## config.mk

```make
export PLATFORM = ihp-sg13g2
export DESIGN_NAME = serial_adder
export DESIGN_NICKNAME = d
export VERILOG_FILES = /design/src/rtl/serial_adder.sv
export SDC_FILE = /design/constraint.sdc
export NUM_CORES = 1
export LEC_CHECK = 0
export BUFFER_PORTS_ARGS = -buffer_cell sg13g2_buf_1
export CAP_MARGIN = 40
export CELL_PAD_IN_SITES_DETAIL_PLACEMENT = 0
export CELL_PAD_IN_SITES_GLOBAL_PLACEMENT = 1
export CORE_MARGIN = 25
export CORE_UTILIZATION = 40
export CTS_CLUSTER_DIAMETER = 50
export DETAILED_ROUTE_END_ITERATION = 12
export MAX_ROUTING_LAYER = Metal4
export PLACE_DENSITY = 0.79
export SETUP_SLACK_MARGIN = 0.15
export SLEW_MARGIN = 20
export SYNTH_ARGS = -nofsm -noshare
export SYNTH_HDL_FRONTEND = slang
export SYNTH_SLANG_ARGS = --single-unit
```

## constraint.sdc

```tcl
create_clock -name clk -period 1.31 [get_ports clk]
set_input_delay 0.0655 -clock clk [delete_from_list [all_inputs] [get_ports clk]]
set_output_delay 0.0655 -clock clk [all_outputs]
set_load 0.03 [all_outputs]
```

## src/rtl/serial_adder.sv

```systemverilog
// Bit-serial unsigned adder: one full-adder slice plus a carry flop adds two
// WIDTH-bit operands LSB-first, one bit per clock, then pulses done with the sum.
module serial_adder #(
  parameter int WIDTH = 8
) (
  input  logic             clk,
  input  logic             rst_n,
  input  logic             start,
  input  logic [WIDTH-1:0] A,
  input  logic [WIDTH-1:0] B,
  output logic [WIDTH-1:0] sum,
  output logic             c_out,
  output logic             busy,
  output logic             done
);

  localparam int CW = $clog2(WIDTH + 1);
  localparam logic [CW-1:0] LAST = CW'(WIDTH - 1);

  localparam logic [1:0] S_IDLE = 2'd0;
  localparam logic [1:0] S_RUN  = 2'd1;
  localparam logic [1:0] S_DONE = 2'd2;

  logic [1:0]       r_state;
  logic [WIDTH-1:0] r_a;
  logic [WIDTH-1:0] r_b;
  logic [WIDTH-1:0] r_ps;
  logic             r_c;
  logic [CW-1:0]    r_cnt;
  logic [WIDTH-1:0] r_sum;
  logic             r_cout;
  logic             r_busy;
  logic             r_done;

  logic             w_s;
  logic             w_cn;
  logic [WIDTH-1:0] w_ps_next;

  function automatic logic fa_sum(input logic a, input logic b, input logic c);
    return a ^ b ^ c;
  endfunction

  function automatic logic fa_carry(input logic a, input logic b, input logic c);
    return (a & b) | (c & (a ^ b));
  endfunction

  assign w_s       = fa_sum(r_a[0], r_b[0], r_c);
  assign w_cn      = fa_carry(r_a[0], r_b[0], r_c);
  assign w_ps_next = {w_s, r_ps[WIDTH-1:1]};

  always_ff @(posedge clk or negedge rst_n) begin
    if (!rst_n) begin
      r_state <= S_IDLE;
      r_a     <= '0;
      r_b     <= '0;
      r_ps    <= '0;
      r_c     <= 1'b0;
      r_cnt   <= '0;
      r_sum   <= '0;
      r_cout  <= 1'b0;
      r_busy  <= 1'b0;
      r_done  <= 1'b0;
    end else begin
      case (r_state)
        S_IDLE: begin
          r_done <= 1'b0;
          if (start) begin
            r_a     <= A;
            r_b     <= B;
            r_ps    <= '0;
            r_c     <= 1'b0;
            r_cnt   <= '0;
            r_busy  <= 1'b1;
            r_state <= S_RUN;
          end
        end
        S_RUN: begin
          r_a   <= r_a >> 1;
          r_b   <= r_b >> 1;
          r_ps  <= w_ps_next;
          r_c   <= w_cn;
          r_cnt <= r_cnt + CW'(1);
          // Exit decoded on the last bit so the counter never needs to wrap.
          if (r_cnt == LAST) begin
            r_sum   <= w_ps_next;
            r_cout  <= w_cn;
            r_busy  <= 1'b0;
            r_done  <= 1'b1;
            r_state <= S_DONE;
          end
        end
        S_DONE: begin
          r_done  <= 1'b0;
          r_state <= S_IDLE;
        end
        default: begin
          r_busy  <= 1'b0;
          r_done  <= 1'b0;
          r_state <= S_IDLE;
        end
      endcase
    end
  end

  assign sum   = r_sum;
  assign c_out = r_cout;
  assign busy  = r_busy;
  assign done  = r_done;

endmodule

```

==> impl_metrics.json, run 1 <==
{
  "status": "finished, final reports clean",
  "maxCapViolCount": 0,
  "power_switching_mw": 1.08,
  "comb_power_share_pct": 28.1,
  "timing.rr.start": "r_cnt[0]$_DFFE_PN0P_",
  "fillers": 453,
  "detail-route-antenna-nets": 0,
  "min_to": "r_a[5]$_DFFE_PN0P_",
  "dr.first_iter.drc_count": 64,
  "cp_max_fo": 8,
  "cts_buffers": 9,
  "setup_viol": 0,
  "seq_power_share_pct": 59.3,
  "grt_pass1_wl_mm": 8.96,
  "seq_area_frac_synth_pct": 59.6,
  "synth.top_cell.area_share_pct": 59.6,
  "worst_setup_path_end_kind": "register",
  "hold_path_depth": 3,
  "synthTopCellsByArea": "dfrbpq_1 60%, mux2_1 19%, o21ai_1 4.0%",
  "cp.arrival_ns": 1.16,
  "drv_slew": 0,
  "cts_tree": "built",
  "clockPowerShare_pct": 12.6,
  "synth_common_cells": "41 x dfrbpq_1, 35 x mux2_1, 15 x o21ai_1, 8 x a21o_1",
  "synth-seq-cells": 41,
  "r2r_end": "sum[3]$_DFFE_PN0P_",
  "grt_overflow": 0,
  "ys_types": 22,
  "drive_gt1_share_pct": 6.67,
  "synth_nets": 169,
  "cp-start-kind": "register",
  "dpl.hpwl_mm": 4.19,
  "syn_to_final_growth_pct": 14.2,
  "antenna_found_initial": 0,
  "slew_headroom_pct": 86.9,
  "fin_nets": 224,
  "vias_per_cell": 5.98,
  "fmax_ghz": 0.956,
  "synth_area_um2": 3370,
  "vdd_drop_max_v": 0.00587,
  "r2r_setup_slack_ns": 0.26,
  "post_synth.cell_area_avg_um2": 22.5,
  "antenna_cells": 0,
  "wl_mm": 5.54,
  "first_global_vias": 1364,
  "grt_max_degree": 9,
  "port_buffers": 29,
  "utilization_pct": 48.5,
  "gp_congestion": 0.597,
  "synth_most_common_cell": "dfrbpq_1",
  "yosysTopAreaCell": "dfrbpq_1",
  "fp.dieW_um": 142,
  "rr_worst_depth": 5,
  "tightestPinTransition_ns": 0.328,
  "intPower_mw": 3.36,
  "hp-start": "A[5]",
  "cts_sinks": 41,
  "die_h_um": 142,
  "design_area_um2": 3840,
  "p_leak_nw": 276,
  "worst-setup-path-type": "reg -> reg",
  "fin_skew_ns": 0.00563,
  "rsz0062_at_grt": "false",
  "dieArea_um2": 20100,
  "switching_share_pct": 24.3,
  "rows": 23,
  "first_pass_iters": 4,
  "power.total_mw": 4.44,
  "synth_warnings": 1,
  "drc": 0,
  "hold_viol": 0,
  "clk_pin_slew_worst_paths_ns": 0.04,
  "clk_latency_ns": 0.23,
  "ioPinCount": 30,
  "dominantRegCellSynth": "dfrbpq_1",
  "cp.required_ns": 1.43,
  "post-route-period-util_pct": 79.8,
  "taps": 0,
  "clock_path_buffers": 2,
  "grtUsageTotal_pct": 5.71,
  "powerDensity_nw_per_um2": 1150,
  "period_needed_ns": 1.05,
  "hp-class": "in -> reg",
  "core_um2": 7930,
  "cts_resized": 0,
  "setup-tns-final_ns": 0,
  "post_dp_cell_area_um2": 3620,
  "start_util_pct": 42.5,
  "syn_inst": 150,
  "wl_per_cell_um": 26.4,
  "htree_levels": 3,
  "root_buffer": "buf_4",
  "drv_fanout": 0,
  "vias": 1255
}
-- logic make-up (layout without fill, tap and decap cells) --
logic type | count (synthesis) | in the layout | share of synthesized area [%]
AO/OA/AOI/OAI | 29 | 29 | 8.83
XOR/XNOR | 2 | 2 | 0.862
multiplexers | 35 | 35 | 18.9
flip-flops | 41 | 41 | 59.6
buffers and inverters | 13 | 73 | 3.93
AND/OR/NAND/NOR | 30 | 30 | 7.87
-- worst max path at each step --
stage,from,endpoint,slack (ns),depth (start not counted)
floorplan,r_state[0]$_DFFE_PN0P_,c_out$_DFFE_PN0P_,0.35,6
detailed placement,r_cnt[0]$_DFFE_PN0P_,sum[3]$_DFFE_PN0P_,0.19,4
CTS,r_cnt[0]$_DFFE_PN0P_,sum[3]$_DFFE_PN0P_,0.17,4
global placement,r_cnt[0]$_DFFE_PN0P_,sum[3]$_DFFE_PN0P_,0.26,4
finish,r_cnt[0]$_DFFE_PN0P_,sum[3]$_DFFE_PN0P_,0.26,5
global route,r_state[0]$_DFFE_PN0P_,r_cnt[0]$_DFFE_PN0P_,0.18,4
-- metal layers --
layer	vias up	share of wire [%]	wire (um)	track usage, %
Metal5	-	0	0	-
Metal4	0	1.2	69	0
Metal3	21	40	2240	5.57
Metal2	560	58	3230	11.6
Metal1	674	-	-	-
-- cells in the final DEF (no fill, tap or decap), types with 5 or more instances in the layout --
cell / count
nor2b_1: 5
dfrbpq_1: 41
nand2_1: 5
o21ai_1: 15
a21o_1: 8
nor2_1: 5
buf_1: 47
mux2_1: 35
and2_1: 5
inv_1: 12
buf_4: 10
-- metrics by stage --
stage | hold slack [ns] | std cells | setup slack (ns)
after floorplan | 0.163 | 150 | 0.351
after global placement | 0.239 | 188 | 0.261
after detailed placement | 0.241 | 188 | 0.189
after CTS | 0.0463 | 205 | 0.171
after global routing | 0.0645 | 210 | 0.182
final | 0.0495 | 210 | 0.264
-- power by group through the flow --
stage,Sequential (mW),Combinational [mW],Clock [mW]
finish,2.63,1.25,0.561
global route,2.69,1.37,0.615
CTS,2.64,1.25,0.568
detailed placement,2.66,1.23,0
global placement,2.63,1.20,0
floorplan,2.72,0.873,0
-- registers in the layout, summed over array words and instances, names as in the netlist --
register / cells
busy: 1
sum: 8
r_c: 1
r_ps: 7
c_out: 1
done: 1
r_state: 2
r_b: 8
r_cnt: 4
r_a: 8
-- area by class of cell --
| class | instances | area, um2 | share of cell area, % |
|---|---|---|---|
| clock inverter | 7 | 38.1 | 0.991 |
| inverter | 5 | 27.2 | 0.708 |
| clock buffer | 9 | 131 | 3.40 |
| timing repair buffer | 52 | 414 | 10.8 |
| sequential | 41 | 2010 | 52.2 |
| multi-input combinational | 96 | 1230 | 31.9 |
-- timing repair --
item | in CTS | in global routing
setup buffers | 0 | 5
hold endpoints to repair | 1 | 0
setup endpoints to repair | 0 | 7
hold buffers | 1 | 0
-- critical path, cell delays in order (launching register included) --
cell	delay, ns
dfrbpq_1	0.23
nand3_1	0.11
buf_4	0.10
nor3_2	0.13
buf_2	0.18
mux2_1	0.18
Power figures use the tool's default switching activity.
==> run 2: changes to the inputs <==
==> constraint.sdc (replaced) <==
create_clock -name clk -period 1 [get_ports clk]
set_input_delay 0.05 -clock clk [delete_from_list [all_inputs] [get_ports clk]]
set_output_delay 0.05 -clock clk [all_outputs]
set_load 0.03 [all_outputs]
==> run 2 against run 1 <==
Against the previous run:
- worst setup slack worse by 0.19 ns
- wire length up 6.4%
- final area increased by 6.7%
- sequential share of layout area decreased by 3.2 points
- count of clock-buffer cells in the layout unchanged
- power rose by 39%
- via count increased by 3.6%
- cell count up 4.3%
- global-route usage is essentially flat
- die area unchanged
- sequential cell count is the same
- first-iteration DRC count down 6.3%
==> impl_metrics.json, run 2 (synthesis results as in run 1) <==
{
  "status": "finished, final reports clean",
  "vias": 1300,
  "die_h_um": 142,
  "post_dp_cell_area_um2": 3670,
  "maxCapViolCount": 0,
  "tightestPinTransition_ns": 0.248,
  "cts_tree": "built",
  "wl_mm": 5.89,
  "grt_max_degree": 9,
  "fin_nets": 233,
  "drc": 0,
  "wl_metal3_mm": 2.33,
  "post-route-period-util_pct": 92.6,
  "drive_gt1_share_pct": 16.9,
  "dp_slack_ns": 0.0109,
  "hold_viol": 0,
  "cp_cell_sequence": "nand3_1 > nor3_2 > buf_8 > mux2_1",
  "core_um2": 7930,
  "startpoint": "r_cnt[2]$_DFFE_PN0P_",
  "ioPinCount": 30,
  "dr.first_iter.drc_count": 60,
  "cts_sinks": 41,
  "first_global_vias": 1394,
  "root_buffer": "buf_4",
  "wl_metal2_mm": 3.51,
  "wl_per_cell_um": 26.9,
  "cp-start-kind": "register",
  "grt_pass1_wl_mm": 8.93,
  "dieArea_um2": 20100,
  "wl_metal4_um": 50,
  "cp.arrival_ns": 1.04,
  "slew_headroom_pct": 90.1,
  "timing.rr.start": "r_cnt[2]$_DFFE_PN0P_",
  "vdd_drop_max_v": 0.00832,
  "drv_slew": 0,
  "fin_skew_ns": 0.00482,
  "taps": 0,
  "gp_congestion": 0.597,
  "syn_to_final_growth_pct": 21.9,
  "p_leak_nw": 266,
  "cpMaxStageDelayCell": "dfrbpq_2",
  "setup-tns-final_ns": 0,
  "start_util_pct": 42.5,
  "hp-class": "in -> reg",
  "clk_pin_slew_worst_paths_ns": 0.04,
  "fmax_ghz": 1.08,
  "fp.dieW_um": 142,
  "worst-path-buf-inv": 1,
  "seq_area_um2": 2010,
  "powerDensity_nw_per_um2": 1500,
  "clock_path_buffers": 2,
  "cts_buffers": 9,
  "detail-route-antenna-nets": 0,
  "worst_setup_path_end_kind": "register",
  "grt_overflow": 0,
  "period_needed_ns": 0.926,
  "fillers": 449,
  "path_delay_family": "simple AND/OR/NAND/NOR gates",
  "vias_per_cell": 5.94,
  "mostFrequentLayoutCells": "41 x buf_1, 38 x dfrbpq_1, 35 x mux2_1",
  "antenna_found_initial": 0,
  "htree_levels": 3,
  "mostFrequentLayoutCell": "buf_1",
  "worst-setup-path-type": "reg -> reg",
  "design_area_um2": 4100,
  "drv_fanout": 0,
  "rsz0062_at_grt": "true",
  "port_buffers": 29,
  "cp.required_ns": 1.11,
  "dpl.hpwl_mm": 4.35,
  "multi_input_area_um2": 1250,
  "grtUsageTotal_pct": 5.74,
  "layout_setup_ws_ns": 0.0740,
  "antenna_cells": 0,
  "cp_slowest_stage_delay_ns": 0.20,
  "hp-start": "A[5]",
  "clk_latency_ns": 0.23,
  "setup_viol": 0,
  "first_pass_iters": 4,
  "rows": 23,
  "cp_max_fo": 8
}
-- run 2: cell count changes in the layout (fill, tap and decap cells not counted), sizes merged --
cell,change
buf,+9
-- run 2: layout make-up --
type                    count  share of cell area, %
flip-flops and latches     41                   49.1
repair buffers             61                   15.7
clock buffers               9                   3.18
clock inverters             7                  0.928
inverters                   5                  0.663
multi-input cells          96                   30.5
-- run 2: what timing repair did --
action                                 CTS  global route
pin swaps                                2             3
hold buffers                             1             0
setup endpoints to repair               33            36
setup buffers                            5             4
gates resized for setup                 12            22
endpoints found under the hold margin    1             0
-- run 2: tightest hold or removal path: stages --
cell     delay [ns]
buf_1          0.05
a22oi_1        0.07
o21ai_1        0.06
-- run 2: worst paths after layout --
path                       cells past startpoint  slack, ns                  end
max                                            4       0.07   sum[1]$_DFFE_PN0P_
min                                            3       0.03   r_a[5]$_DFFE_PN0P_
max reg2reg                                    4       0.07   sum[1]$_DFFE_PN0P_
min reg2reg                                    2       0.30   r_a[5]$_DFFE_PN0P_
max in group asynchronous                      3       0.50   r_b[3]$_DFFE_PN0P_
min in group asynchronous                      1       0.13  r_ps[1]$_DFFE_PN0P_
-- run 2: per-layer routing --
| layer | GRT usage [%] | share of wire, % |
|---|---|---|
| Metal2 | 11.5 | 60 |
| Metal3 | 5.75 | 40 |
| Metal4 | 0 | 0.85 |
| Metal5 | - | 0 |
-- run 2: metrics by stage --
stage | total power [mW] | util, % | hold WS, ns | std cells
global route | 6.49 | 51.8 | 0.0270 | 219
finish | 6.17 | 51.8 | 0.0334 | 219
CTS | 5.99 | 49.7 | 0.0244 | 215
floorplan | 4.72 | - | 0.147 | 150
global placement | 5.04 | 46.3 | 0.224 | 193
detailed placement | 5.13 | 46.3 | 0.232 | 193
-- run 2: power by group --
part	internal, mW	switching [mW]
registers	3.18	0.254
clock network	0.351	0.381
logic	1.15	0.858
total	4.68	1.49
==> run 3: changes to the inputs <==
--- a/config.mk
+++ b/config.mk
@@ -10,11 +10,11 @@
 export CELL_PAD_IN_SITES_DETAIL_PLACEMENT = 0
 export CELL_PAD_IN_SITES_GLOBAL_PLACEMENT = 1
 export CORE_MARGIN = 25
-export CORE_UTILIZATION = 40
+export CORE_UTILIZATION = 47
 export CTS_CLUSTER_DIAMETER = 50
 export DETAILED_ROUTE_END_ITERATION = 12
 export MAX_ROUTING_LAYER = Metal4
-export PLACE_DENSITY = 0.79
+export PLACE_DENSITY = 0.89
 export SETUP_SLACK_MARGIN = 0.15
 export SLEW_MARGIN = 20
 export SYNTH_ARGS = -nofsm -noshare
==> run 3 against run 2 <==
Against the previous run:
- core utilization rose by 5.7 points
- combinational power down 3%
- clock skew grew 0.0038 ns
- sequential power hardly changed
- final area shrank 2.3%
- worst hold slack worse by 0.0023 ns
- clock power grew 0.5%
- sequential share of layout area up 1.1 points
- global-route usage is 0.53 points higher
- critical path depth unchanged
- register-to-register slack is essentially flat
- critical endpoint is now r_cnt[2]$_DFFE_PN0P_
==> impl_metrics.json, run 3 (synthesis results as in run 1) <==
{
  "status": "finished, final reports clean",
  "rsz0062_at_grt": "true",
  "first_global_vias": 1328,
  "antenna_cells": 0,
  "r2r_end": "r_cnt[2]$_DFFE_PN0P_",
  "worst-setup-path-type": "reg -> reg",
  "setup-tns-final_ns": 0,
  "maxCapViolCount": 0,
  "cts_tree": "built",
  "rows": 22,
  "detail-route-antenna-nets": 0,
  "placed_cells": 191,
  "clock_path_buffers": 2,
  "grt_pass1_wl_mm": 8.97,
  "fillers": 361,
  "vias_per_cell": 5.95,
  "port_buffers": 29,
  "cp_slowest_stage_delay_ns": 0.22,
  "setup_viol": 0,
  "grt_overflow": 0,
  "worst-path-buf-inv": 1,
  "root_buffer": "buf_4",
  "antenna_found_initial": 0,
  "cts_sinks": 41,
  "htree_levels": 3,
  "r2r_setup_slack_ns": 0.07,
  "fin_cells": 212,
  "fp.dieW_um": 135,
  "cp_cell_sequence": "buf_1 > nor2_2 > o21ai_1 > o21ai_1",
  "timing.rr.start": "r_state[0]$_DFFE_PN0P_",
  "start_util_pct": 48.2,
  "cp.required_ns": 1.09,
  "dpl.hpwl_mm": 4.28,
  "drv_fanout": 0,
  "clk_pin_slew_worst_paths_ns": 0.05,
  "period_needed_ns": 0.933,
  "cp_common_cell": "o21ai_1",
  "core_um2": 6990,
  "syn_to_final_growth_pct": 19.1,
  "min_to": "r_a[6]$_DFFE_PN0P_",
  "fmax_ghz": 1.07,
  "grt_max_degree": 9,
  "wl_mm": 5.86,
  "drv_slew": 0,
  "cts_buffers": 9,
  "fin_nets": 226,
  "wl_per_cell_um": 27.6,
  "hold_path_depth": 3,
  "drc": 0,
  "taps": 0,
  "fin_skew_ns": 0.00862,
  "path_delay_family": "compound AO/OA/AOI/OAI gates",
  "clk_latency_ns": 0.22,
  "hp-start": "A[6]",
  "die_h_um": 135,
  "p_leak_nw": 212,
  "tightestPinTransition_ns": 0.296,
  "drive_gt1_share_pct": 14.6,
  "grtUsageTotal_pct": 6.27,
  "powerDensity_nw_per_um2": 1530,
  "dr.first_iter.drc_count": 53,
  "cp-start-kind": "register",
  "cp.arrival_ns": 1.02,
  "vias": 1262,
  "hold_viol": 0,
  "rr_worst_depth": 4,
  "post-route-period-util_pct": 93.3,
  "slew_headroom_pct": 88.2,
  "ioPinCount": 30,
  "cp_max_fo": 7,
  "first_pass_iters": 4,
  "gp_congestion": 0.612,
  "mostFrequentLayoutCells": "40 x buf_1, 38 x dfrbpq_1, 35 x mux2_1",
  "worst_setup_path_end_kind": "register",
  "dieArea_um2": 18100,
  "hp-class": "in -> reg",
  "vdd_drop_max_v": 0.00611,
  "cpMaxStageDelayCell": "dfrbpq_1",
  "mostFrequentLayoutCell": "buf_1"
}
==> run 3: changes by cell type in the layout (fill, tap and decap cells not counted), sizes merged <==
cell / previous run / this run
buf: 69 / 62
==> run 3: worst min-delay path, cell delays in order <==
cell     delay [ns]
buf_1          0.05
a22oi_1        0.06
o21ai_1        0.06
==> run 3: final cells by class <==
type	instances	area (um2)	area share, %
clock buffer	9	131	3.26
clock inverter	7	38.1	0.950
inverter	5	27.2	0.678
multi-input combinational	96	1250	31.2
sequential	41	2010	50.2
timing repair buffer	54	552	13.7
==> run 3: stage by stage <==
stage	hold slack [ns]	setup WS, ns	power (mW)	util [%]	cell area, um2
global placement	0.221	0.104	5.09	52.6	3670
floorplan	0.147	0.0648	4.72	-	3380
global route	0.0137	0.00987	6.44	57.4	4010
finish	0.0311	0.0666	6.13	57.4	4010
CTS	0.0257	0.0653	6.05	56.4	3940
detailed placement	0.226	0.0637	5.20	52.6	3670
==> run 3: layer usage <==
metal   wire length (um)  track usage, %  part of all wire, %  up-vias
Metal1                 -               -                    -      675
Metal2              3610            12.7                   62      568
Metal3              2180            6.16                   37       19
Metal4                63               0                  1.1        0
Metal5                 0               -                    0        -
==> run 3: worst max-delay path by stage <==
| stage | startpoint | endpoint | slack [ns] | cells after the start |
|---|---|---|---|---|
| floorplan | r_state[1]$_DFFE_PN0P_ | c_out$_DFFE_PN0P_ | 0.06 | 6 |
| global placement | r_state[1]$_DFFE_PN0P_ | r_b[6]$_DFFE_PN0P_ | 0.10 | 5 |
| detailed placement | r_state[0]$_DFFE_PN0P_ | r_cnt[1]$_DFFE_PN0P_ | 0.06 | 4 |
| CTS | r_state[1]$_DFFE_PN0P_ | sum[6]$_DFFE_PN0P_ | 0.07 | 4 |
| global route | r_state[0]$_DFFE_PN0P_ | r_cnt[2]$_DFFE_PN0P_ | 0.01 | 4 |
| finish | r_state[0]$_DFFE_PN0P_ | r_cnt[2]$_DFFE_PN0P_ | 0.07 | 4 |
==> run 3: where the power goes <==
part           internal (mW)  switching (mW)
Sequential              3.18           0.267
Combinational           1.09           0.864
Clock                  0.352           0.384
Total                   4.62            1.51
==> run 3: repair_timing <==
| action | CTS | global route |
|---|---|---|
| setup buffers | 2 | 2 |
| hold buffers | 1 | 0 |
| pin swaps | 1 | 3 |
| gates resized for setup | 5 | 15 |
| hold endpoints to repair | 1 | 0 |
| setup endpoints to repair | 31 | 39 |
